===== config.mk =====
export PLATFORM = ihp-sg13g2
export DESIGN_NAME = axis_insert_header
export DESIGN_NICKNAME = d
export VERILOG_FILES = /design/src/rtl/axis_insert_header.sv
export SDC_FILE = /design/constraint.sdc
export NUM_CORES = 1
export LEC_CHECK = 0
export BUFFER_PORTS_ARGS = -buffer_cell sg13g2_buf_2
export CORE_UTILIZATION = 63
export CTS_BUF_LIST = sg13g2_buf_8
export DETAILED_ROUTE_END_ITERATION = 10
export HOLD_SLACK_MARGIN = 0.15
export PLACE_DENSITY = 0.88
export SYNTH_ARGS = -nofsm -noshare
export SYNTH_HDL_FRONTEND = slang
export SYNTH_SLANG_ARGS = --single-unit

===== constraint.sdc =====
create_clock -name clk -period 4.1 [get_ports clk]
set_input_delay 0.82 -clock clk [delete_from_list [all_inputs] [get_ports clk]]
set_output_delay 0.82 -clock clk [all_outputs]
set_load 0.02 [all_outputs]

===== src/rtl/axis_insert_header.sv =====
// AXI-Stream header inserter: prepends 0..DATA_BYTE_WD header bytes to each packet and repacks into full beats.
// Define OUT_SKID_EN for a 2-entry output skid buffer with a registered ready_in.
module axis_insert_header #(
  parameter int DATA_WD      = 32,
  parameter int DATA_BYTE_WD = DATA_WD / 8,
  parameter int BYTE_CNT_WD  = $clog2(DATA_BYTE_WD)
) (
  input  logic                    clk,
  input  logic                    rst,
  input  logic                    valid_in,
  input  logic [DATA_WD-1:0]      data_in,
  input  logic [DATA_BYTE_WD-1:0] keep_in,
  input  logic                    last_in,
  output logic                    ready_in,
  output logic                    valid_out,
  output logic [DATA_WD-1:0]      data_out,
  output logic [DATA_BYTE_WD-1:0] keep_out,
  output logic                    last_out,
  input  logic                    ready_out,
  input  logic                    valid_insert,
  input  logic [DATA_WD-1:0]      data_insert,
  input  logic [DATA_BYTE_WD-1:0] keep_insert,
  input  logic [BYTE_CNT_WD-1:0]  byte_insert_cnt,
  output logic                    ready_insert
);

  localparam int NB  = DATA_BYTE_WD;
  localparam int CW  = $clog2(NB + 1);
  localparam int SW  = CW + 1;
  localparam int SHW = $clog2(DATA_WD + 1);

  typedef enum logic [1:0] {S_IDLE = 2'd0, S_DATA = 2'd1, S_FLUSH = 2'd2} state_t;

  state_t            state_reg, state_next;
  logic [DATA_WD-1:0] res_reg, res_next;
  logic [CW-1:0]      res_cnt_reg, res_cnt_next;

  logic [DATA_WD-1:0]   data_in_m, data_insert_m, hdr_left;
  logic [2*DATA_WD-1:0] cat;
  logic [CW-1:0]        k_cnt, hdr_cnt;
  logic [SW-1:0]        sum;
  logic [SHW-1:0]       hdr_shift, res_shift;
  logic                 res_full, sum_ge, sum_gt;
  logic                 emit_ok, in_fire, hdr_fire;

  logic                 beat_valid, beat_last;
  logic [DATA_WD-1:0]   beat_data;
  logic [NB-1:0]        beat_keep;

  // keep_insert alone defines the header length; the count input is informational.
  logic unused_cnt;
  assign unused_cnt = ^byte_insert_cnt;

  function automatic logic [CW-1:0] popcnt(input logic [NB-1:0] v);
    logic [CW-1:0] n;
    n = '0;
    for (int i = 0; i < NB; i++) n = n + CW'(v[i]);
    return n;
  endfunction

  function automatic logic [NB-1:0] top_mask(input logic [SW-1:0] n);
    logic [NB-1:0] m;
    m = '0;
    for (int i = 0; i < NB; i++) m[NB-1-i] = (SW'(i) < n);
    return m;
  endfunction

  generate
    for (genvar gi = 0; gi < NB; gi++) begin : g_mask
      assign data_in_m[gi*8 +: 8]     = keep_in[gi]     ? data_in[gi*8 +: 8]     : 8'h00;
      assign data_insert_m[gi*8 +: 8] = keep_insert[gi] ? data_insert[gi*8 +: 8] : 8'h00;
    end
  endgenerate

  // Residual bytes are kept left-aligned so new bytes simply shift in behind them.
  assign k_cnt     = popcnt(keep_in);
  assign hdr_cnt   = popcnt(keep_insert);
  assign sum       = SW'(res_cnt_reg) + SW'(k_cnt);
  assign hdr_shift = SHW'(8 * (NB - int'(hdr_cnt)));
  assign res_shift = SHW'(8 * int'(res_cnt_reg));
  assign hdr_left  = data_insert_m << hdr_shift;
  assign cat       = {res_reg, {DATA_WD{1'b0}}} | ({data_in_m, {DATA_WD{1'b0}}} >> res_shift);
  assign res_full  = (res_cnt_reg == CW'(NB));
  assign sum_ge    = (sum >= SW'(NB));
  assign sum_gt    = (sum >  SW'(NB));

  assign ready_in     = !rst && (state_reg == S_DATA) && !res_full && emit_ok;
  assign ready_insert = !rst && (state_reg == S_IDLE) && !valid_out;
  assign in_fire      = valid_in && ready_in;
  assign hdr_fire     = valid_insert && ready_insert;

  always_ff @(posedge clk) begin
    if (rst) begin
      state_reg   <= S_IDLE;
      res_reg     <= '0;
      res_cnt_reg <= '0;
    end else begin
      state_reg   <= state_next;
      res_reg     <= res_next;
      res_cnt_reg <= res_cnt_next;
    end
  end

  always_comb begin
    state_next = state_reg;
    case (state_reg)
      S_IDLE:  if (hdr_fire) state_next = S_DATA;
      S_DATA:  if (in_fire && last_in) state_next = sum_gt ? S_FLUSH : S_IDLE;
      S_FLUSH: if (emit_ok) state_next = S_IDLE;
      default: state_next = S_IDLE;
    endcase
  end

  always_comb begin
    beat_valid   = 1'b0;
    beat_data    = '0;
    beat_keep    = '0;
    beat_last    = 1'b0;
    res_next     = res_reg;
    res_cnt_next = res_cnt_reg;
    case (state_reg)
      S_IDLE: begin
        if (hdr_fire) begin
          res_next     = hdr_left;
          res_cnt_next = hdr_cnt;
        end
      end
      S_DATA: begin
        if (res_full && emit_ok) begin
          // A full-width header goes out on its own before any data is taken.
          beat_valid   = 1'b1;
          beat_data    = res_reg;
          beat_keep    = '1;
          res_next     = '0;
          res_cnt_next = '0;
        end else if (in_fire) begin
          if (last_in && !sum_gt) begin
            beat_valid   = 1'b1;
            beat_data    = cat[2*DATA_WD-1 -: DATA_WD];
            beat_keep    = top_mask(sum);
            beat_last    = 1'b1;
            res_next     = '0;
            res_cnt_next = '0;
          end else if (sum_ge) begin
            beat_valid   = 1'b1;
            beat_data    = cat[2*DATA_WD-1 -: DATA_WD];
            beat_keep    = '1;
            res_next     = cat[DATA_WD-1:0];
            res_cnt_next = CW'(sum - SW'(NB));
          end else begin
            res_next     = cat[2*DATA_WD-1 -: DATA_WD];
            res_cnt_next = CW'(sum);
          end
        end
      end
      S_FLUSH: begin
        if (emit_ok) begin
          beat_valid   = 1'b1;
          beat_data    = res_reg;
          beat_keep    = top_mask(SW'(res_cnt_reg));
          beat_last    = 1'b1;
          res_next     = '0;
          res_cnt_next = '0;
        end
      end
      default: ;
    endcase
  end

`ifdef OUT_SKID_EN
  logic [DATA_WD-1:0] mem_data [2];
  logic [NB-1:0]      mem_keep [2];
  logic               mem_last [2];
  logic               wr_ptr_reg, rd_ptr_reg, can_push_reg;
  logic [1:0]         cnt_reg, cnt_next;
  logic               push, pop;

  assign push     = beat_valid;
  assign pop      = valid_out && ready_out;
  assign cnt_next = cnt_reg + 2'(push) - 2'(pop);
  assign emit_ok  = can_push_reg;

  // Space is granted one cycle ahead, so ready_in never sees ready_out combinationally.
  always_ff @(posedge clk) begin
    if (rst) begin
      wr_ptr_reg   <= 1'b0;
      rd_ptr_reg   <= 1'b0;
      cnt_reg      <= '0;
      can_push_reg <= 1'b1;
      for (int i = 0; i < 2; i++) begin
        mem_data[i] <= '0;
        mem_keep[i] <= '0;
        mem_last[i] <= 1'b0;
      end
    end else begin
      if (push) begin
        mem_data[wr_ptr_reg] <= beat_data;
        mem_keep[wr_ptr_reg] <= beat_keep;
        mem_last[wr_ptr_reg] <= beat_last;
        wr_ptr_reg           <= ~wr_ptr_reg;
      end
      if (pop) rd_ptr_reg <= ~rd_ptr_reg;
      cnt_reg      <= cnt_next;
      can_push_reg <= (cnt_next < 2'd2);
    end
  end

  assign valid_out = (cnt_reg != 2'd0);
  assign data_out  = valid_out ? mem_data[rd_ptr_reg] : '0;
  assign keep_out  = valid_out ? mem_keep[rd_ptr_reg] : '0;
  assign last_out  = valid_out && mem_last[rd_ptr_reg];
`else
  logic               valid_out_reg, last_out_reg;
  logic [DATA_WD-1:0] data_out_reg;
  logic [NB-1:0]      keep_out_reg;

  assign emit_ok = !valid_out_reg || ready_out;

  always_ff @(posedge clk) begin
    if (rst) begin
      valid_out_reg <= 1'b0;
      data_out_reg  <= '0;
      keep_out_reg  <= '0;
      last_out_reg  <= 1'b0;
    end else if (emit_ok) begin
      valid_out_reg <= beat_valid;
      data_out_reg  <= beat_data;
      keep_out_reg  <= beat_keep;
      last_out_reg  <= beat_last;
    end
  end

  assign valid_out = valid_out_reg;
  assign data_out  = data_out_reg;
  assign keep_out  = keep_out_reg;
  assign last_out  = last_out_reg;
`endif

endmodule


Word level (Yosys, flattened, before mapping)

Index checks and enable logic that the tools add are counted.

Add/subtract/negate cells: 9
Order comparisons: 10
Equality and inequality tests: 7
Shift-type cells: 2
Multiplexer cells: 46
Bitwise logic cells: 1
Reduce and logical (&&, ||, !) cells: 19

Operators by type and width:

| operator             | number |
|---|---|
| $mux W32             | 10 |
| $pmux W32 S3         | 1 |
| $mux W8              | 8 |
| $or A64 B64 Y64      | 1 |
| $pmux W32 S2         | 1 |
| $shr A64 B6 Y64      | 1 |
| $shl A32 B6 Y32      | 1 |
| $mux W3              | 6 |
| $mux W4              | 4 |
| $logic_and A1 B1 Y1  | 10 |
| $pmux W3 S3          | 1 |
| $lt A1 B4 Y1 const A | 2 |
| $lt A2 B4 Y1 const A | 2 |
| $mux W2              | 4 |
| $pmux W4 S2          | 1 |
| $mux W1              | 7 |
| $add A2 B1 Y3        | 2 |
| $add A3 B1 Y3        | 2 |
| $lt A1 B3 Y1 const A | 2 |
| $lt A2 B3 Y1 const A | 2 |
| $pmux W2 S3          | 1 |
| $add A1 B1 Y2        | 2 |
| $add A3 B3 Y4        | 1 |
| $ge A4 B3 Y1 const B | 1 |
| 16 further kinds     | 21 |

Flip-flop bits (word level): 75
Input bits: 80
Output and inout port bits: 40
Logic and storage cells: 101

Longest topological paths before layout

Gate-level depths: netlist of the first run.

Depth after elaboration: 11
Depth in mapped cells: 13

Least setup slack after synthesis of the first run

Ideal clock, no wire load.

Path kind: input port to output port
Start: in ready_out
End: out ready_in
Arrival: 1.462 ns
Path slack: 1.818 ns
Stages on the path: 4
Buffers on the path: 2
Cell sequence: nor2b_1 -> buf_1 -> buf_1 -> nor4_1

Word-level cells in the longest chain between the ends: 2

Ends and longest elaborated chain:

| element             | RTL line | text |
|---|---|---|
| from (decl)         | 19       | `input logic ready_out,` |
| $logic_or A1 B1 Y1  | 217      | `assign emit_ok = !valid_out_reg \|\| ready_out;` |
| $logic_and A1 B1 Y1 | 87       | `assign ready_in = !rst && (state_reg == S_DATA) && !res_full && emit_ok;` |
| to (decl)           | 14       | `output logic ready_in,` |

Every way passes these cells.

Worst setup path in the final report of the first run

Start: in keep_in[2]
End: reg data_out_reg[18] (netlist: data_out[18])

Word-level cells in the longest chain between the ends: 10
Elaborated cells between the ends (all ways): 15

Ends and longest elaborated chain:

| element              | RTL line | text |
|---|---|---|
| from (decl)          | 12       | `input logic [DATA_BYTE_WD-1:0] keep_in,` |
| $add A2 B1 Y3        | 57       | `for (int i = 0; i < NB; i++) n = n + CW'(v[i]);` |
| $add A3 B1 Y3        | 57       |  |
| $add A3 B3 Y4        | 78       | `assign sum = SW'(res_cnt_reg) + SW'(k_cnt);` |
| $gt A4 B3 Y1         | 85       | `assign sum_gt = (sum > SW'(NB));` |
| $logic_not A1 Y1     | 137      | `if (last_in && !sum_gt) begin` |
| $logic_and A1 B1 Y1  | 137      |  |
| $mux W32 *           | 137      |  |
| $mux W32 *           | 136      | `end else if (in_fire) begin` |
| $mux W32 *           | 129      | `if (res_full && emit_ok) begin` |
| $pmux W32 S2 *       | 121      | `case (state_reg)` |
| to (signal assigned) | 227      | `data_out_reg <= beat_data;` |
| to (decl)            | 214      | `logic [DATA_WD-1:0] data_out_reg;` |

Every way passes the cells marked *; elsewhere a longest branch is shown, timed or not.
A chain may end at the register's enable or synchronous reset.

==> results of run 1 <==
## Yosys cell counts
| cell type | n | share of area (%) |
|---|---|---|
| a21o_1 | 38 | 3.9 |
| a21o_2 | 1 | 0.12 |
| a21oi_1 | 78 | 5.8 |
| a221oi_1 | 56 | 6.6 |
| a22oi_1 | 52 | 4.6 |
| and2_1 | 40 | 3.0 |
| and3_1 | 5 | 0.52 |
| and4_1 | 1 | 0.12 |
| buf_1 | 72 | 4.3 |
| buf_2 | 19 | 1.4 |
| buf_4 | 7 | 0.83 |
| buf_8 | 4 | 0.77 |
| dfrbpq_1 | 75 | 30 |
| inv_1 | 27 | 1.2 |
| mux2_1 | 25 | 3.7 |
| nand2_1 | 93 | 5.5 |
| nand2b_1 | 11 | 0.82 |
| nand3_1 | 35 | 2.6 |
| nand3b_1 | 2 | 0.21 |
| nand4_1 | 8 | 0.71 |
| nor2_1 | 65 | 3.9 |
| nor2b_1 | 29 | 2.1 |
| nor3_1 | 15 | 1.1 |
| nor3_2 | 2 | 0.27 |
| nor4_1 | 13 | 1.2 |
| o21ai_1 | 163 | 12 |
| or2_1 | 6 | 0.44 |
| or3_1 | 8 | 0.83 |
| or4_1 | 2 | 0.24 |
| tiehi | 1 | 0.059 |
| xnor2_1 | 6 | 0.71 |
| xor2_1 | 3 | 0.36 |
## cells by family (layout without fill, tap and decap cells)
kind of cell,after synthesis,after routing
mux,25,25
xor+xnor,9,9
simple gates,335,335
flops,75,75
other cells,1,75
buf+inv,129,255
compound gates,388,388
## per-stage QoR
step                setup WS, ns  power (W)  hold WS [ns]  area [um^2]  utilization, %
finish                      1.22    0.00205         0.293        14000            74.3
global route                1.12    0.00213         0.324        14000            74.3
CTS                         1.33    0.00204         0.299        14000            74.3
detailed placement          1.08    0.00153         0.289        13600            72.0
global placement            1.16    0.00153         0.285        13600            72.0
floorplan                   1.82    0.00140         0.286        12800               -
## path summary, 6_finish.rpt
kind / from / endpoint / slack, ns
worst max-delay path: keep_in[2] / data_out[18]$_SDFFE_PP0P_ / 1.22
worst min-delay path: data_out[22]$_SDFFE_PP0P_ / data_out[22]$_SDFFE_PP0P_ / 0.29
worst max register to register: res_cnt_reg[0]$_SDFFE_PP0P_ / res_reg[25]$_SDFFE_PP0P_ / 1.62
worst min register to register: data_out[22]$_SDFFE_PP0P_ / data_out[22]$_SDFFE_PP0P_ / 0.29
## critical path: cells and delay by family
| family | cells | cell delay, ns |
|---|---|---|
| AOI/OAI and AO/OA | 6 | 1.43 |
| buffers and inverters | 4 | 0.54 |
| and+or+nand+nor | 1 | 0.21 |
## where the power goes
group | total (W) | switching, W | internal, W
registers | 0.00106 | 0.0000235 | 0.00104
logic | 0.000483 | 0.000309 | 0.000174
clock network | 0.000507 | 0.000202 | 0.000305
## layout make-up
| type | count | share of cell area, % |
|---|---|---|
| inverter | 27 | 1.05 |
| timing repair buffer | 206 | 12.2 |
| clock buffer | 17 | 2.86 |
| clock inverter | 5 | 0.194 |
| tie | 75 | 3.88 |
| multi-input combinational | 757 | 53.6 |
| sequential | 75 | 26.2 |
## per-layer routing
metal / share of wire (%) / vias up / global-route usage, % / wire length (um)
Metal3: 48 / 535 / 23.9 / 15500
Metal4: 9.8 / 14 / 1.22 / 3180
Metal1: - / 3866 / - / -
Metal2: 42 / 3645 / 32.5 / 13700
Metal5: 0.15 / - / 0 / 48
==> flow_summary.json, run 1 <==
{
  "cts_made_buffers": 17,
  "drc": 0,
  "critical-path-slowest-cell": "o21ai_1",
  "drv_fanout": 1,
  "ys_warn_count": 1,
  "dp_hpwl_um": 26600,
  "synth-simple-area-share_pct": 23.5,
  "htree_levels": 4,
  "numPortBuffers": 117,
  "synth-compound-area-share_pct": 33.2,
  "root_buffer": "buf_8",
  "hold_path.class": "register to register",
  "avgSynthCellArea_um2": 12.7,
  "slowest_delay_ns": 0.44,
  "area_growth_syn_to_layout_pct": 14.6,
  "grt_max_degree": 17,
  "antenna_found_initial": 0,
  "final_nets": 1239,
  "path_max_fanout": 8,
  "multi_input_area_um2": 7520,
  "p_per_area_nw_per_um2": 146,
  "clock-sinks": 75,
  "n_fill_cell": 941,
  "regArea_um2": 3670,
  "netlist_instances": 962,
  "ys_types": 32,
  "grt_overflow": 0,
  "muxShareOfSynthArea_pct": 3.71,
  "place_congestion": 0.556,
  "violations": "max-fanout violations",
  "worst_clock_skew_ns": 0.00668,
  "floorplan.initialDensity_pct": 64.9,
  "cts_tree": "done",
  "ys_seq_area_share_pct": 30.0,
  "syn_area_um2": 12200,
  "vias": 8060,
  "drtIter0Drc": 721,
  "synth_seq_cells": 75,
  "die_y_um": 174,
  "maxSlewViolCount": 0,
  "worst_setup_path_end_kind": "register",
  "diodes": 0,
  "worst_pin_slew_ns": 0.563,
  "cts_setup_buffers": 0,
  "die_w_um": 174,
  "period_share_pct": 70.2,
  "placed_cells": 1140,
  "clock_latency_ns": 0.23,
  "drt_pass1_iterations": 5,
  "mostFrequentLayoutCells": "163 x o21ai_1, 117 x buf_2, 93 x nand2_1",
  "final_common_cell": "o21ai_1",
  "dieArea_um2": 30400,
  "slew-limit-headroom_pct": 77.6,
  "arrival_ns": 2.99,
  "grt_pass1_vias": 7885,
  "layout-drive-gt1-share_pct": 11.8,
  "status": "finished, violations left",
  "crit_chain": "buf_2 > buf_1 > o21ai_1 > a21o_1 > nand2_1 > o21ai_1 > a21oi_1 > buf_1 > buf_1 > a22oi_1 > a21oi_1",
  "wl_per_cell_um": 27.9,
  "post_cts_resized": 0,
  "ant_nets": 0,
  "tns_ns": 0,
  "hold_depth": 2,
  "required_ns": 4.21,
  "start_kind": "input port",
  "final-instance-count-excl-fill": 1162,
  "rsz0062_at_grt": "false",
  "clkTransAtPathRegs_ns": 0.03,
  "period_minus_slack_ns": 2.88,
  "max-clock-path-buffers": 2,
  "ios": 120,
  "core_area_um2": 18900,
  "finalSetupViolCount": 0,
  "rows": 36,
  "crit_type": "input port to register",
  "synth_comb_area_leader": "compound AO/OA/AOI/OAI gates",
  "totalWireLength_um": 32400,
  "grt_pass1_wl_um": 50000,
  "max_freq_mhz": 347,
  "nWellTaps": 0,
  "grt_usage_pct": 14.2,
  "worstRegToRegCells": 11,
  "holdBufCountCts": 0,
  "p_leak_nw": 369,
  "ir_drop_mv": 5.56,
  "synth-xor-area-share_pct": 1.07,
  "hold_violations": 0,
  "cap_viol_max_count": 0,
  "crit_top_cell": "buf_1",
  "vias_per_cell": 6.94
}
(Power assumes the default switching activity.)
==> inputs of run 2 (changes only) <==
Settings changed: CORE_UTILIZATION 63 to 60, PLACE_DENSITY 0.88 to 0.84.
Clock period 4.1 ns to 3 ns, I/O delays scaled along.
==> flow_summary.json, run 2 (synthesis gave the netlist of run 1 again) <==
{
  "worst_setup_path_end_kind": "register",
  "cts_setup_buffers": 0,
  "p_sw_share_pct": 26.2,
  "maxSlewViolCount": 0,
  "grt_overflow": 0,
  "floorplan.initialDensity_pct": 61.4,
  "layout-drive-gt1-share_pct": 11.8,
  "final-instance-count-excl-fill": 1167,
  "root_buffer": "buf_8",
  "slew-limit-headroom_pct": 81.1,
  "clkPwrFrac_pct": 25.0,
  "hold_violations": 0,
  "p_switching_w": 0.000738,
  "cts_tree": "done",
  "n_fill_cell": 1069,
  "drt_pass1_iterations": 5,
  "dieArea_um2": 31600,
  "status": "finished, violations left",
  "nWellTaps": 0,
  "seq_power_share_pct": 51.5,
  "p_per_area_nw_per_um2": 200,
  "antenna_found_initial": 0,
  "max-clock-path-buffers": 2,
  "drtIter0Drc": 791,
  "violations": "max-fanout violations",
  "crit_type": "input port to register",
  "diodes": 0,
  "path_max_fanout": 8,
  "rows": 37,
  "mostFrequentLayoutCells": "163 x o21ai_1, 117 x buf_2, 93 x nand2_1, 93 x buf_1, 78 x a21oi_1",
  "place_congestion": 0.542,
  "wl_metal3_um": 15500,
  "clock-sinks": 75,
  "holdWs_ns": 0.290,
  "finalSetupViolCount": 0,
  "p_leak_nw": 425,
  "design_area_um2": 14100,
  "dp_hpwl_um": 26600,
  "core_area_um2": 19900,
  "placedInstanceArea_um2": 13600,
  "required_ns": 3.09,
  "period_share_pct": 79.2,
  "internal_power_w": 0.00208,
  "cap_viol_max_count": 0,
  "ir_drop_mv": 2.70,
  "cts_made_buffers": 17,
  "grt_max_degree": 17,
  "period_minus_slack_ns": 2.38,
  "routed-wl-metal4_um": 2450,
  "totalWireLength_um": 32600,
  "clkTransAtPathRegs_ns": 0.03,
  "drv_fanout": 1,
  "grt_pass1_vias": 7734,
  "arrival_ns": 2.47,
  "rsz0062_at_grt": "false",
  "drc": 0,
  "final_common_cell": "o21ai_1",
  "grt_pass1_wl_um": 50600,
  "final_nets": 1244,
  "numPortBuffers": 117,
  "area_growth_syn_to_layout_pct": 14.9,
  "placed_cells": 1145,
  "htree_levels": 4,
  "wl_metal2_um": 14600,
  "post_cts_resized": 0,
  "clock_latency_ns": 0.23,
  "ant_nets": 0,
  "worst_pin_slew_ns": 0.475,
  "p_comb_share_pct": 23.4,
  "vias": 8020,
  "hold_path.class": "register to register",
  "start_kind": "input port",
  "wl_per_cell_um": 27.9,
  "holdBufCountCts": 0,
  "die_w_um": 178,
  "grt_usage_pct": 13.9,
  "worst_clock_skew_ns": 0.00551,
  "vias_per_cell": 6.87,
  "ios": 120,
  "tns_ns": 0,
  "die_y_um": 178,
  "max_freq_mhz": 421
}
[run 2: cell types whose count changed in the layout (fill, tap and decap cells not counted)]
cell	before	now
buf_1	89	93
buf_4	0	1
[run 2: layout make-up]
type	instances	area (um^2)	area share (%)
Clock buffer	17	401	2.85
Clock inverter	5	27.2	0.193
Inverter	27	147	1.04
Multi-Input combinational cell	757	7520	53.5
Sequential cell	75	3670	26.1
Tie cell	75	544	3.87
Timing Repair Buffer	211	1750	12.4
[run 2: path summary, 6_finish.rpt]
kind / startpoint / to / slack [ns] / cells past startpoint
max: keep_in[2] / res_reg[24]$_SDFFE_PP0P_ / 0.62 / 10
min: data_out[19]$_SDFFE_PP0P_ / data_out[19]$_SDFFE_PP0P_ / 0.29 / 2
max reg2reg: res_cnt_reg[0]$_SDFFE_PP0P_ / res_reg[24]$_SDFFE_PP0P_ / 0.77 / 9
min reg2reg: data_out[19]$_SDFFE_PP0P_ / data_out[19]$_SDFFE_PP0P_ / 0.29 / 2
[run 2: routing by layer]
metal / vias to the layer above / share of wire (%) / track usage [%]
Metal5: - / 0.23 / 0
Metal4: 10 / 7.5 / 0.314
Metal3: 423 / 47 / 22.6
Metal2: 3705 / 45 / 33.7
Metal1: 3882 / - / -
[run 2: critical path, cell delays in order]
cell and delay, ns:
buf_2 0.09, buf_1 0.17, nand2_1 0.14, a221oi_1 0.30
nor2_1 0.17, a22oi_1 0.14, a21o_2 0.20, nand3_1 0.36
buf_4 0.20, o21ai_1 0.10
[run 2: per-stage QoR]
step / utilization, % / total power, W / worst slack [ns]
after floorplan: - / 0.00191 / 1.09
after global placement: 68.4 / 0.00208 / 0.498
after detailed placement: 68.4 / 0.00210 / 0.444
after CTS: 70.6 / 0.00279 / 0.678
after global routing: 70.6 / 0.00292 / 0.519
final: 70.6 / 0.00282 / 0.623
[run 2: power groups by stage]
stage / Clock (W) / Combinational, W / Sequential (W)
after floorplan: 0 / 0.000457 / 0.00145
after global placement: 0 / 0.000623 / 0.00146
after detailed placement: 0 / 0.000633 / 0.00146
after CTS: 0.000705 / 0.000638 / 0.00145
after global routing: 0.000748 / 0.000719 / 0.00145
final: 0.000705 / 0.000660 / 0.00145
